[src/rtl/adder_pkg.sv]
// Shared types and elaboration helpers for the digit-serial adder.
package adder_pkg;

    typedef enum logic [1:0] {
        IDLE,
        RUN,
        HOLD
    } dsa_state_t;

    // Number of digits processed per operation.
    function automatic int ndig(input int width, input int digit);
        return width / digit;
    endfunction

    // Width of the digit index register; never narrower than one bit.
    function automatic int idx_width(input int n);
        return (n > 1) ? $clog2(n) : 1;
    endfunction

endpackage

[src/rtl/rca_digit.sv]
// Combinational ripple slice: adds one DIGIT-wide chunk plus carry-in and
// exposes both the carry out of the slice and the carry into its top bit.
module rca_digit #(
    parameter int DIGIT = 4
) (
    input  logic [DIGIT-1:0] a,
    input  logic [DIGIT-1:0] b,
    input  logic             ci,
    output logic [DIGIT-1:0] s,
    output logic             co,
    output logic             c_msb
);

    logic [DIGIT:0] full;

    // Slice sum with carry; the carry into the top bit is recovered from the
    // top bit's own sum equation (s = a ^ b ^ c).
    always_comb begin
        full  = {1'b0, a} + {1'b0, b} + {{DIGIT{1'b0}}, ci};
        s     = full[DIGIT-1:0];
        co    = full[DIGIT];
        c_msb = a[DIGIT-1] ^ b[DIGIT-1] ^ full[DIGIT-1];
    end

endmodule

[src/rtl/digit_serial_adder.sv]
// Multi-cycle adder/subtractor: WIDTH-bit operands are summed DIGIT bits per
// clock, LSB digit first, through a single shared ripple slice.
module digit_serial_adder
    import adder_pkg::*;
#(
    parameter int WIDTH = 16,
    parameter int DIGIT = 4
) (
    input  logic             clk,
    input  logic             rst,
    input  logic             in_valid,
    output logic             in_ready,
    input  logic [WIDTH-1:0] a,
    input  logic [WIDTH-1:0] b,
    input  logic             cin,
    input  logic             sub,
    output logic             out_valid,
    input  logic             out_ready,
    output logic [WIDTH-1:0] sum,
    output logic             cout,
    output logic             ovf
);

    localparam int NDIG = ndig(WIDTH, DIGIT);
    localparam int IW   = idx_width(NDIG);

    if ((WIDTH % DIGIT) != 0 || NDIG < 1 || NDIG > 64) begin : g_param_check
        $error("digit_serial_adder: WIDTH must be a multiple of DIGIT with 1 <= WIDTH/DIGIT <= 64");
    end

    dsa_state_t       state_q, state_d;
    logic [WIDTH-1:0] a_q, a_d;
    logic [WIDTH-1:0] b_q, b_d;
    logic             carry_q, carry_d;
    logic [IW-1:0]    idx_q, idx_d;
    logic [WIDTH-1:0] sum_q, sum_d;
    logic             cout_q, cout_d;
    logic             ovf_q, ovf_d;
    logic             ready_raw;

    logic [DIGIT-1:0] slice_a, slice_b, slice_s;
    logic             slice_co, slice_cmsb;

    // Current digit of the latched operands feeds the shared slice.
    always_comb begin
        slice_a = a_q[idx_q*DIGIT +: DIGIT];
        slice_b = b_q[idx_q*DIGIT +: DIGIT];
    end

    rca_digit #(
        .DIGIT(DIGIT)
    ) u_slice (
        .a    (slice_a),
        .b    (slice_b),
        .ci   (carry_q),
        .s    (slice_s),
        .co   (slice_co),
        .c_msb(slice_cmsb)
    );

    // State and datapath registers, cleared asynchronously.
    always_ff @(posedge clk or posedge rst) begin
        if (rst) begin
            state_q <= IDLE;
            a_q     <= '0;
            b_q     <= '0;
            carry_q <= 1'b0;
            idx_q   <= '0;
            sum_q   <= '0;
            cout_q  <= 1'b0;
            ovf_q   <= 1'b0;
        end else begin
            state_q <= state_d;
            a_q     <= a_d;
            b_q     <= b_d;
            carry_q <= carry_d;
            idx_q   <= idx_d;
            sum_q   <= sum_d;
            cout_q  <= cout_d;
            ovf_q   <= ovf_d;
        end
    end

    // Next-state logic: accept, step one digit per cycle, hold until consumed.
    // Subtraction is folded into the load as a + ~b + !cin.
    always_comb begin
        state_d   = state_q;
        a_d       = a_q;
        b_d       = b_q;
        carry_d   = carry_q;
        idx_d     = idx_q;
        sum_d     = sum_q;
        cout_d    = cout_q;
        ovf_d     = ovf_q;
        ready_raw = 1'b0;

        case (state_q)
            IDLE: begin
                ready_raw = 1'b1;
                if (in_valid) begin
                    a_d     = a;
                    b_d     = b ^ {WIDTH{sub}};
                    carry_d = cin ^ sub;
                    idx_d   = '0;
                    state_d = RUN;
                end
            end
            RUN: begin
                sum_d[idx_q*DIGIT +: DIGIT] = slice_s;
                carry_d = slice_co;
                idx_d   = idx_q + 1'b1;
                if (idx_q == IW'(NDIG - 1)) begin
                    cout_d  = slice_co;
                    ovf_d   = slice_cmsb ^ slice_co;
                    idx_d   = '0;
                    state_d = HOLD;
                end
            end
            HOLD: begin
                ready_raw = out_ready;
                if (out_ready) begin
                    if (in_valid) begin
                        a_d     = a;
                        b_d     = b ^ {WIDTH{sub}};
                        carry_d = cin ^ sub;
                        idx_d   = '0;
                        state_d = RUN;
                    end else begin
                        state_d = IDLE;
                    end
                end
            end
            default: state_d = IDLE;
        endcase
    end

    assign in_ready  = ready_raw & ~rst;
    assign out_valid = (state_q == HOLD);
    assign sum       = sum_q;
    assign cout      = cout_q;
    assign ovf       = ovf_q;

endmodule

[config.mk]
export PLATFORM = asap7
export DESIGN_NAME = digit_serial_adder
export DESIGN_NICKNAME = d
export VERILOG_FILES = /design/src/rtl/adder_pkg.sv /design/src/rtl/rca_digit.sv /design/src/rtl/digit_serial_adder.sv
export SDC_FILE = /design/constraint.sdc
export NUM_CORES = 1
export LEC_CHECK = 0
export BUFFER_PORTS_ARGS = -buffer_cell BUFx2_ASAP7_75t_R
export CELL_PAD_IN_SITES_DETAIL_PLACEMENT = 0
export CELL_PAD_IN_SITES_GLOBAL_PLACEMENT = 1
export CORE_ASPECT_RATIO = 1.2
export CORE_MARGIN = 3
export CORE_UTILIZATION = 35
export CORNER = WC
export CTS_CLUSTER_SIZE = 12
export DETAILED_ROUTE_END_ITERATION = 12
export GPL_ROUTABILITY_DRIVEN = 0
export HOLD_SLACK_MARGIN = 6.0
export PLACE_DENSITY = 0.73
export SYNTH_ARGS = -nofsm -noshare
export SYNTH_HDL_FRONTEND = slang
export SYNTH_HIERARCHICAL = 1
export SYNTH_MINIMUM_KEEP_SIZE = 0
export SYNTH_SLANG_ARGS = --single-unit
[constraint.sdc]
# times in ps, capacitances in fF
create_clock -name clk -period 790 [get_ports clk]
set_input_delay 158 -clock clk [delete_from_list [all_inputs] [get_ports clk]]
set_output_delay 158 -clock clk [all_outputs]
set_load 2 [all_outputs]
==> results_dict.tcl, run 1 <==
set metrics [dict create \
    hold_depth 1 \
    ys_seq_area_share_pct 44.5 \
    synth_common_cells "DFFASRHQNx1, INVx1, AO21x1" \
    critPathCaptureType "flip-flop" \
    worstHoldEndpoint "b_q[10]" \
    viasPerCell 5.84 \
    cp-start-kind "flip-flop" \
    synth_ff_type "DFFASRHQNx1" \
    cp_common_cell "MAJx2" \
    min_path_type "reg -> reg" \
    arrival_ps 732 \
    pin_count 58 \
    worstPathBufferInverterCount 2 \
    grt_max_degree 40 \
    nets 464 \
    rr_endpoint "ovf" \
    maxSlewHeadroom_pct 27.3 \
    drive_above_1_share_pct 40.0 \
    fillCellCount 681 \
    rsz0062_at_grt "false" \
    r2r_setup_slack_ps 115 \
    p_seq_share_pct 31.2 \
    synth.area.top_cells "DFFASRHQNx1, XNOR2x2, OA21x2, AO21x1, INVx1" \
    synthCells 326 \
    vdd_drop_max_v 0.00245 \
    post-route-util_pct 41.8 \
    maxSlewViolCount 0 \
    outcome "finished, final reports clean" \
    final_hold_viol_count 0 \
    hold_start "b_q[10]" \
    critPathMaxFanout 14 \
    power.switching_uw 168 \
    cts_tree "built" \
    diodes 0 \
    place.detailed.hpwl_um 763 \
    dpl_cell_area_um2 53.8 \
    cts_buffers 5 \
    syn-cell-area_um2 46.9 \
    setup_viol 0 \
    powerDensity_nw_per_um2 7910 \
    multi_input_area_um2 21.1 \
    path_cells "BUFx3, NAND2x1, OA211x2, AO21x1, FAx1, INVx1, MAJx2, MAJx2, XNOR2x2, AND4x1, AOI21x1" \
    synth.most_common_cell "DFFASRHQNx1" \
    worstMarginPinSlew_ps 233 \
    tns_ps 0 \
    grt_pass1_vias 2817 \
    ys_warn_count 33 \
    grtUsageTotal_pct 3.71 \
    cts.sinks 55 \
    reg2reg_depth 11 \
    leakagePower_nw 477 \
    cts-resized-gates 0 \
    period_needed_ps 675 \
    cts_max_path_buffers 2 \
    numPlacedInstances 509 \
    drt_iter0_drc 97 \
    ant_nets 0 \
    area_growth_pct 16.7 \
    grt-ovfl-total 0 \
    postCtsSetupRepairBufs 0 \
    vias 3017 \
    cts-root-buf "BUFx4" \
    core-area_um2 131 \
    internal-power_uw 264 \
    async_flop_share_pct 100 \
    dr.pass1.iters 4 \
    die_area_um2 309 \
    portBuffers 57 \
    drc 0 \
    hold_buffers 0 \
    synth.distinct_cells 34 \
    yosysTopAreaCell "DFFASRHQNx1" \
    critPathKind "reg -> reg" \
    fp-row-count 46 \
    routedWlPerCell_um 1.86 \
    final_cells 517 \
    drv_cap 0 \
    power_frac_clock_pct 8.0 \
    period_share_pct 85.5 \
    swShare_pct 38.9 \
    drt_wl_total_um 960 \
    cp_top_family "flip-flops" \
    skew_ps 6.25 \
    fmax_mhz 1480 \
    start_util_pct 35.8 \
    syn_area_per_cell_um2 0.144 \
    die_y_um 18.7 \
    synth-seq-cells 55 \
    required_ps 847 \
    regArea_um2 20.8 \
    regToRegStartpoint "idx_q[1]" \
    htreeDepth 2 \
    fin_area_um2 54.7 \
    comb_power_share_pct 60.8 \
    die_w_um 16.6 \
    cp_slowest_cell "DFFASRHQNx1" \
    grt_first_pass_wirelength_um 1480 \
    critPathMaxStageDelay_ps 160 \
    clkTransAtPathRegs_ps 46 \
    synth_top_cell_area_share_pct 44.5 \
    insertion_delay_ps 85 \
]
==> cell families (layout without fill, tap and decap cells) <==
| kind of cell | count (synthesis) | after routing | share of synthesized area [%] |
|---|---|---|---|
| XOR/XNOR | 21 | 21 | 7.19 |
| AO/OA/AOI/OAI | 90 | 90 | 20.0 |
| flip-flops | 55 | 55 | 44.5 |
| other | 1 | 55 | 0.0933 |
| AND/OR/NAND/NOR | 81 | 81 | 16.4 |
| buffers and inverters | 74 | 119 | 10.4 |
| adder cells (fa/ha/maj) | 4 | 4 | 1.43 |
==> power by group through the flow <==
stage / registers, mW / logic, mW / clock network [mW]
floorplan: 0.130 / 0.246 / 0
global placement: 0.137 / 0.261 / 0
detailed placement: 0.138 / 0.265 / 0
CTS: 0.136 / 0.265 / 0.0354
global route: 0.137 / 0.278 / 0.0371
finish: 0.135 / 0.263 / 0.0346
==> cell type report <==
class / count / area share [%]
tie: 55 / 4.40
inverter: 49 / 4.08
tap: 92 / 4.91
multi-input combinational: 196 / 38.6
clock inverter: 1 / 0.160
sequential: 55 / 38.1
timing repair buffer: 62 / 8.29
clock buffer: 7 / 1.44
==> cell usage in the layout, fill, tap and decap left out, drive strengths merged <==
master      n
AO22        2
OA211       9
AND3        1
AOI22       1
OAI22       1
OR3         2
OR5         4
FA          2
BUF        69
XNOR2      19
NOR2        5
AND5        8
XOR2        2
NAND2      16
OAI21       4
OA21       27
AND4        7
AOI21      16
AO21       29
OR4         3
MAJ         2
OR2        21
INV        50
TIEHI      55
AND2       14
AO32        1
DFFASRHQN  55
==> metal layers <==
metal / GRT usage [%] / share of wire, % / vias to the layer above / routed length, um
M1: - / - / 1205 / -
M2: 7.35 / 36 / 1638 / 346
M3: 6.78 / 46 / 139 / 439
M4: 1.80 / 9.9 / 35 / 95
M5: 2.36 / 8.2 / 0 / 79
M6: 0 / 0 / 0 / 0
M7: 0 / 0 / - / 0
==> state kept, by name, summed over array words and instances, names as in the netlist <==
register	cells
idx_q	2
sum	16
cout	1
b_q	16
state_q	2
carry_q	1
ovf	1
a_q	16
==> worst max path at each step <==
stage	from	endpoint	slack, ps	depth (start not counted)
2_1_floorplan	rst	in_ready	127	2
3_3_place_gp	idx_q[1]	ovf	132	11
3_5_place_dp	idx_q[1]	ovf	123	11
4_1_cts	idx_q[1]	ovf	115	11
5_1_grt	idx_q[1]	ovf	93	11
6_report	idx_q[1]	ovf	115	11
==> through the flow <==
stage | setup slack, ps | hold slack [ps] | total power [mW]
3_5_place_dp | 123 | 84.7 | 0.402
4_1_cts | 115 | 83.7 | 0.436
3_3_place_gp | 132 | 85.0 | 0.399
6_report | 115 | 81.5 | 0.433
2_1_floorplan | 127 | 79.4 | 0.376
5_1_grt | 93.0 | 87.4 | 0.452
No activity file was read; power rests on OpenSTA's default activity.
==> run 2, diff against run 1 <==
- CELL_PAD_IN_SITES_DETAIL_PLACEMENT: 0 -> 1
- CELL_PAD_IN_SITES_GLOBAL_PLACEMENT: 1 -> 2
- PLACE_DENSITY: 0.73 -> 0.83
==> run 2 against run 1 <==
Against the previous run:
- non-clock buffer count unchanged
- clock skew fell by 0.23 ps
- via count grew 1.2%
- core utilization fell by 0.22 points
- worst setup slack worse by 8.7 ps
- largest cell class unchanged
==> results_dict.tcl, run 2 (synthesis gave the netlist of run 1 again) <==
set metrics [dict create \
    worstHoldEndpoint "cout" \
    fillCellCount 839 \
    maxSlewViolCount 0 \
    required_ps 844 \
    skew_ps 6.02 \
    diodes 0 \
    postCtsSetupRepairBufs 0 \
    final_cells 515 \
    critPathCaptureType "flip-flop" \
    numPlacedInstances 509 \
    maxSlewHeadroom_pct 28.6 \
    worstMarginPinSlew_ps 229 \
    r2r_setup_slack_ps 106 \
    die_y_um 18.7 \
    critPathMaxStageDelay_ps 162 \
    wl_m4_um 86 \
    cts_max_path_buffers 2 \
    grt_pass1_vias 3074 \
    powerDensity_nw_per_um2 7850 \
    area_growth_pct 16.1 \
    grt_max_degree 40 \
    portBuffers 57 \
    clkTransAtPathRegs_ps 42 \
    p_total_uw 427 \
    place.detailed.hpwl_um 812 \
    insertion_delay_ps 85 \
    htreeDepth 2 \
    nets 464 \
    setup_viol 0 \
    drt_wl_total_um 1000 \
    drv_cap 0 \
    rsz0062_at_grt "false" \
    dpl_cell_area_um2 53.8 \
    dr.pass1.iters 2 \
    cts-resized-gates 0 \
    cts_buffers 5 \
    path_cells "BUFx3, OR2x2, OAI21x1, AO21x1, FAx1, INVx1, MAJx2, MAJx2, XNOR2x2, AND4x1, AOI21x1" \
    tns_ps 0 \
    die_area_um2 309 \
    hold_ws_ps 82.8 \
    vias 3052 \
    grt-ovfl-total 0 \
    period_needed_ps 684 \
    min_path_type "reg -> reg" \
    grtUsageTotal_pct 3.92 \
    mostFrequentLayoutCells "BUFx2, DFFASRHQNx1, TIEHIx1" \
    fp-row-count 46 \
    cts_tree "built" \
    cts.sinks 55 \
    vdd_drop_max_v 0.00252 \
    viasPerCell 5.93 \
    cts-root-buf "BUFx4" \
    final_common_cell "BUFx2" \
    cp-start-kind "flip-flop" \
    fmax_mhz 1460 \
    critPathKind "reg -> reg" \
    hold_depth 1 \
    core-area_um2 131 \
    outcome "finished, final reports clean" \
    drc 0 \
    regToRegStartpoint "idx_q[1]" \
    arrival_ps 738 \
    cp_common_cell "MAJx2" \
    die_w_um 16.6 \
    routedWlPerCell_um 1.95 \
    hold_start "cout" \
    grt_first_pass_wirelength_um 1580 \
    reg2reg_depth 11 \
    start_util_pct 35.8 \
    wl_m3_um 477 \
    drt_iter0_drc 72 \
    critPathMaxFanout 24 \
    pin_count 58 \
    pre_cts_ws_ps 112 \
    fin_area_um2 54.4 \
    drt-m2-wl_um 362 \
    period_share_pct 86.6 \
    setup_ws_ps 106 \
    cp_slowest_cell "DFFASRHQNx1" \
    leakagePower_nw 471 \
    ant_nets 0 \
    post-route-util_pct 41.6 \
    drive_above_1_share_pct 39.7 \
    hold_buffers 0 \
    rr_endpoint "ovf" \
    final_hold_viol_count 0 \
]
run 2: cell type report:
class                      instances  area (um^2)  area share, %
clock buffer                       6        0.583           1.07
inverter                          49         2.23           4.10
multi-input combinational        196         21.1           38.8
sequential                        55         20.8           38.3
tap                               92         2.68           4.93
tie                               55         2.41           4.42
timing repair buffer              62         4.53           8.34
run 2: report_power, final:
part | switching, mW | internal [mW] | total [mW]
clock network | 0.0178 | 0.00999 | 0.0278
registers | 0.0222 | 0.114 | 0.136
logic | 0.127 | 0.135 | 0.263
total | 0.167 | 0.259 | 0.427
run 2: critical path: cells and delay by family, from the launching register on:
kind                     cells  cell delay [ps]
buffers and inverters        2              118
AND/OR/NAND/NOR              2               78
flip-flops                   1              162
XOR/XNOR                     1               42
adder cells (fa/ha/maj)      3              158
AO/OA/AOI/OAI                3               92
run 2: worst max path at each step:
stage	from	to	slack (ps)	depth (start not counted)
after global routing	idx_q[1]	ovf	79	11
after detailed placement	idx_q[1]	ovf	112	11
after CTS	idx_q[1]	ovf	106	11
after global placement	idx_q[1]	ovf	124	11
final	idx_q[1]	ovf	106	11
after floorplan	rst	in_ready	127	2
run 2: metal layers:
layer	GRT usage, %	part of all wire (%)	vias to the layer above
M7	0	0	-
M4	1.75	8.6	37
M5	2.22	7.7	0
M2	7.46	36	1705
M1	-	-	1203
M3	7.78	48	107
M6	0	0	0
==> run 3, diff against run 2 <==
- CORE_ASPECT_RATIO: 1.2 -> not set
==> run 3 against run 2 <==
Against the previous run:
- largest cell class unchanged
- combinational power about the same
- critical endpoint unchanged
- fmax grew 0.71%
- global-route usage is 0.12 points higher
- critical path type unchanged
- final cell count down 1.6%
==> results_dict.tcl, run 3 (synthesis gave the netlist of run 1 again) <==
set metrics [dict create \
    outcome "finished, final reports clean" \
    htreeDepth 2 \
    die_w_um 17.6 \
    die_area_um2 309 \
    cts-resized-gates 0 \
    drt_iter0_drc 62 \
    p_total_uw 431 \
    drv_cap 0 \
    start_util_pct 36.8 \
    portBuffers 57 \
    p_seq_share_pct 31.0 \
    numPlacedInstances 499 \
    post-route-util_pct 42.6 \
    critPathKind "reg -> reg" \
    cts_tree "built" \
    grt_pass1_vias 2937 \
    vdd_drop_max_v 0.00158 \
    m4_usage_pct 2.36 \
    insertion_delay_ps 87 \
    hold_ws_ps 83.8 \
    nets 464 \
    worstMarginPinSlew_ps 243 \
    area_growth_pct 15.8 \
    core-area_um2 127 \
    place.detailed.hpwl_um 795 \
    period_share_pct 85.9 \
    worstPathBufferInverterCount 3 \
    die_y_um 17.6 \
    period_needed_ps 679 \
    mostFrequentLayoutCells "BUFx2, DFFASRHQNx1, TIEHIx1" \
    internal-power_uw 261 \
    top_usage_layer "M2" \
    swShare_pct 39.4 \
    final_hold_viol_count 0 \
    path_cells "BUFx2, NAND2x1, OA211x2, AO21x1, FAx1, INVx1, FAx1, INVx1, MAJx2, MAJx2, XNOR2x2, AND4x1, AOI21x1" \
    rsz0062_at_grt "false" \
    cp-start-kind "flip-flop" \
    clkTransAtPathRegs_ps 45 \
    leakagePower_nw 474 \
    use_m2_pct 8.30 \
    skew_ps 6.60 \
    maxSlewHeadroom_pct 24.1 \
    cts-root-buf "BUFx4" \
    required_ps 847 \
    vias 3088 \
    grtUsageTotal_pct 4.05 \
    ant_nets 0 \
    fillCellCount 822 \
    diodes 0 \
    pin_count 58 \
    arrival_ps 736 \
    grt_first_pass_wirelength_um 1590 \
    drc 0 \
    dr.pass1.iters 3 \
    routedWlPerCell_um 1.99 \
    critPathCaptureType "flip-flop" \
    cts_buffers 5 \
    hold_buffers 0 \
    cp_top_family "adder cells" \
    final_cells 507 \
    postCtsSetupRepairBufs 0 \
    setup_viol 0 \
    critPathMaxFanout 25 \
    final_common_cell "BUFx2" \
    fmax_mhz 1470 \
    comb_power_share_pct 61.5 \
    cts.sinks 55 \
    power.switching_uw 170 \
    grtUsagem3_pct 7.51 \
    drive_above_1_share_pct 40.0 \
    viasPerCell 6.09 \
    cp_slowest_cell "DFFASRHQNx1" \
    fp-row-count 41 \
    grt-ovfl-total 0 \
    tns_ps 0 \
    maxSlewViolCount 0 \
    critPathMaxStageDelay_ps 94 \
    min_path_type "reg -> reg" \
    drt_wl_total_um 1010 \
    grt_max_degree 40 \
    power_frac_clock_pct 7.5 \
    powerDensity_nw_per_um2 7940 \
    cts_max_path_buffers 2 \
]
run 3: path summary, 6_finish.rpt:
kind / to / cells after the start / start / slack, ps
worst max-delay path: ovf / 13 / idx_q[1] / 111
worst min-delay path: b_q[10] / 1 / b_q[10] / 84
worst max register to register: ovf / 13 / idx_q[1] / 111
worst min register to register: b_q[10] / 1 / b_q[10] / 84
max in group asynchronous: idx_q[1] / 3 / rst / 518
min in group asynchronous: sum[15] / 2 / rst / 86
run 3: cell type report:
cell class / count / area (um^2) / share of cell area (%)
Clock buffer: 7 / 0.656 / 1.21
Timing Repair Buffer: 62 / 4.52 / 8.33
Clock inverter: 1 / 0.117 / 0.215
Multi-Input combinational cell: 196 / 21.1 / 38.9
Inverter: 49 / 2.23 / 4.11
Sequential cell: 55 / 20.8 / 38.4
Tie cell: 55 / 2.41 / 4.43
Tap cell: 82 / 2.39 / 4.41
run 3: per-stage QoR:
step                setup slack, ps  cell area, um^2
finish                          111             54.3
global route                   77.6             54.3
CTS                             113             54.3
detailed placement              121             53.5
global placement                132             53.5
floorplan                       127             49.2
run 3: power by group through the flow:
stage,Clock (mW),Combinational [mW],Sequential (mW)
finish,0.0322,0.265,0.134
global route,0.0349,0.282,0.136
CTS,0.0329,0.268,0.134
detailed placement,0,0.268,0.136
global placement,0,0.263,0.136
floorplan,0,0.246,0.130
run 3: routing by layer:
metal	part of all wire (%)	wire length [um]	vias up
M5	6.4	65	0
M7	0	0	-
M3	45	455	133
M2	37	375	1709
M4	11	113	41
M1	-	-	1205
M6	0	0	0
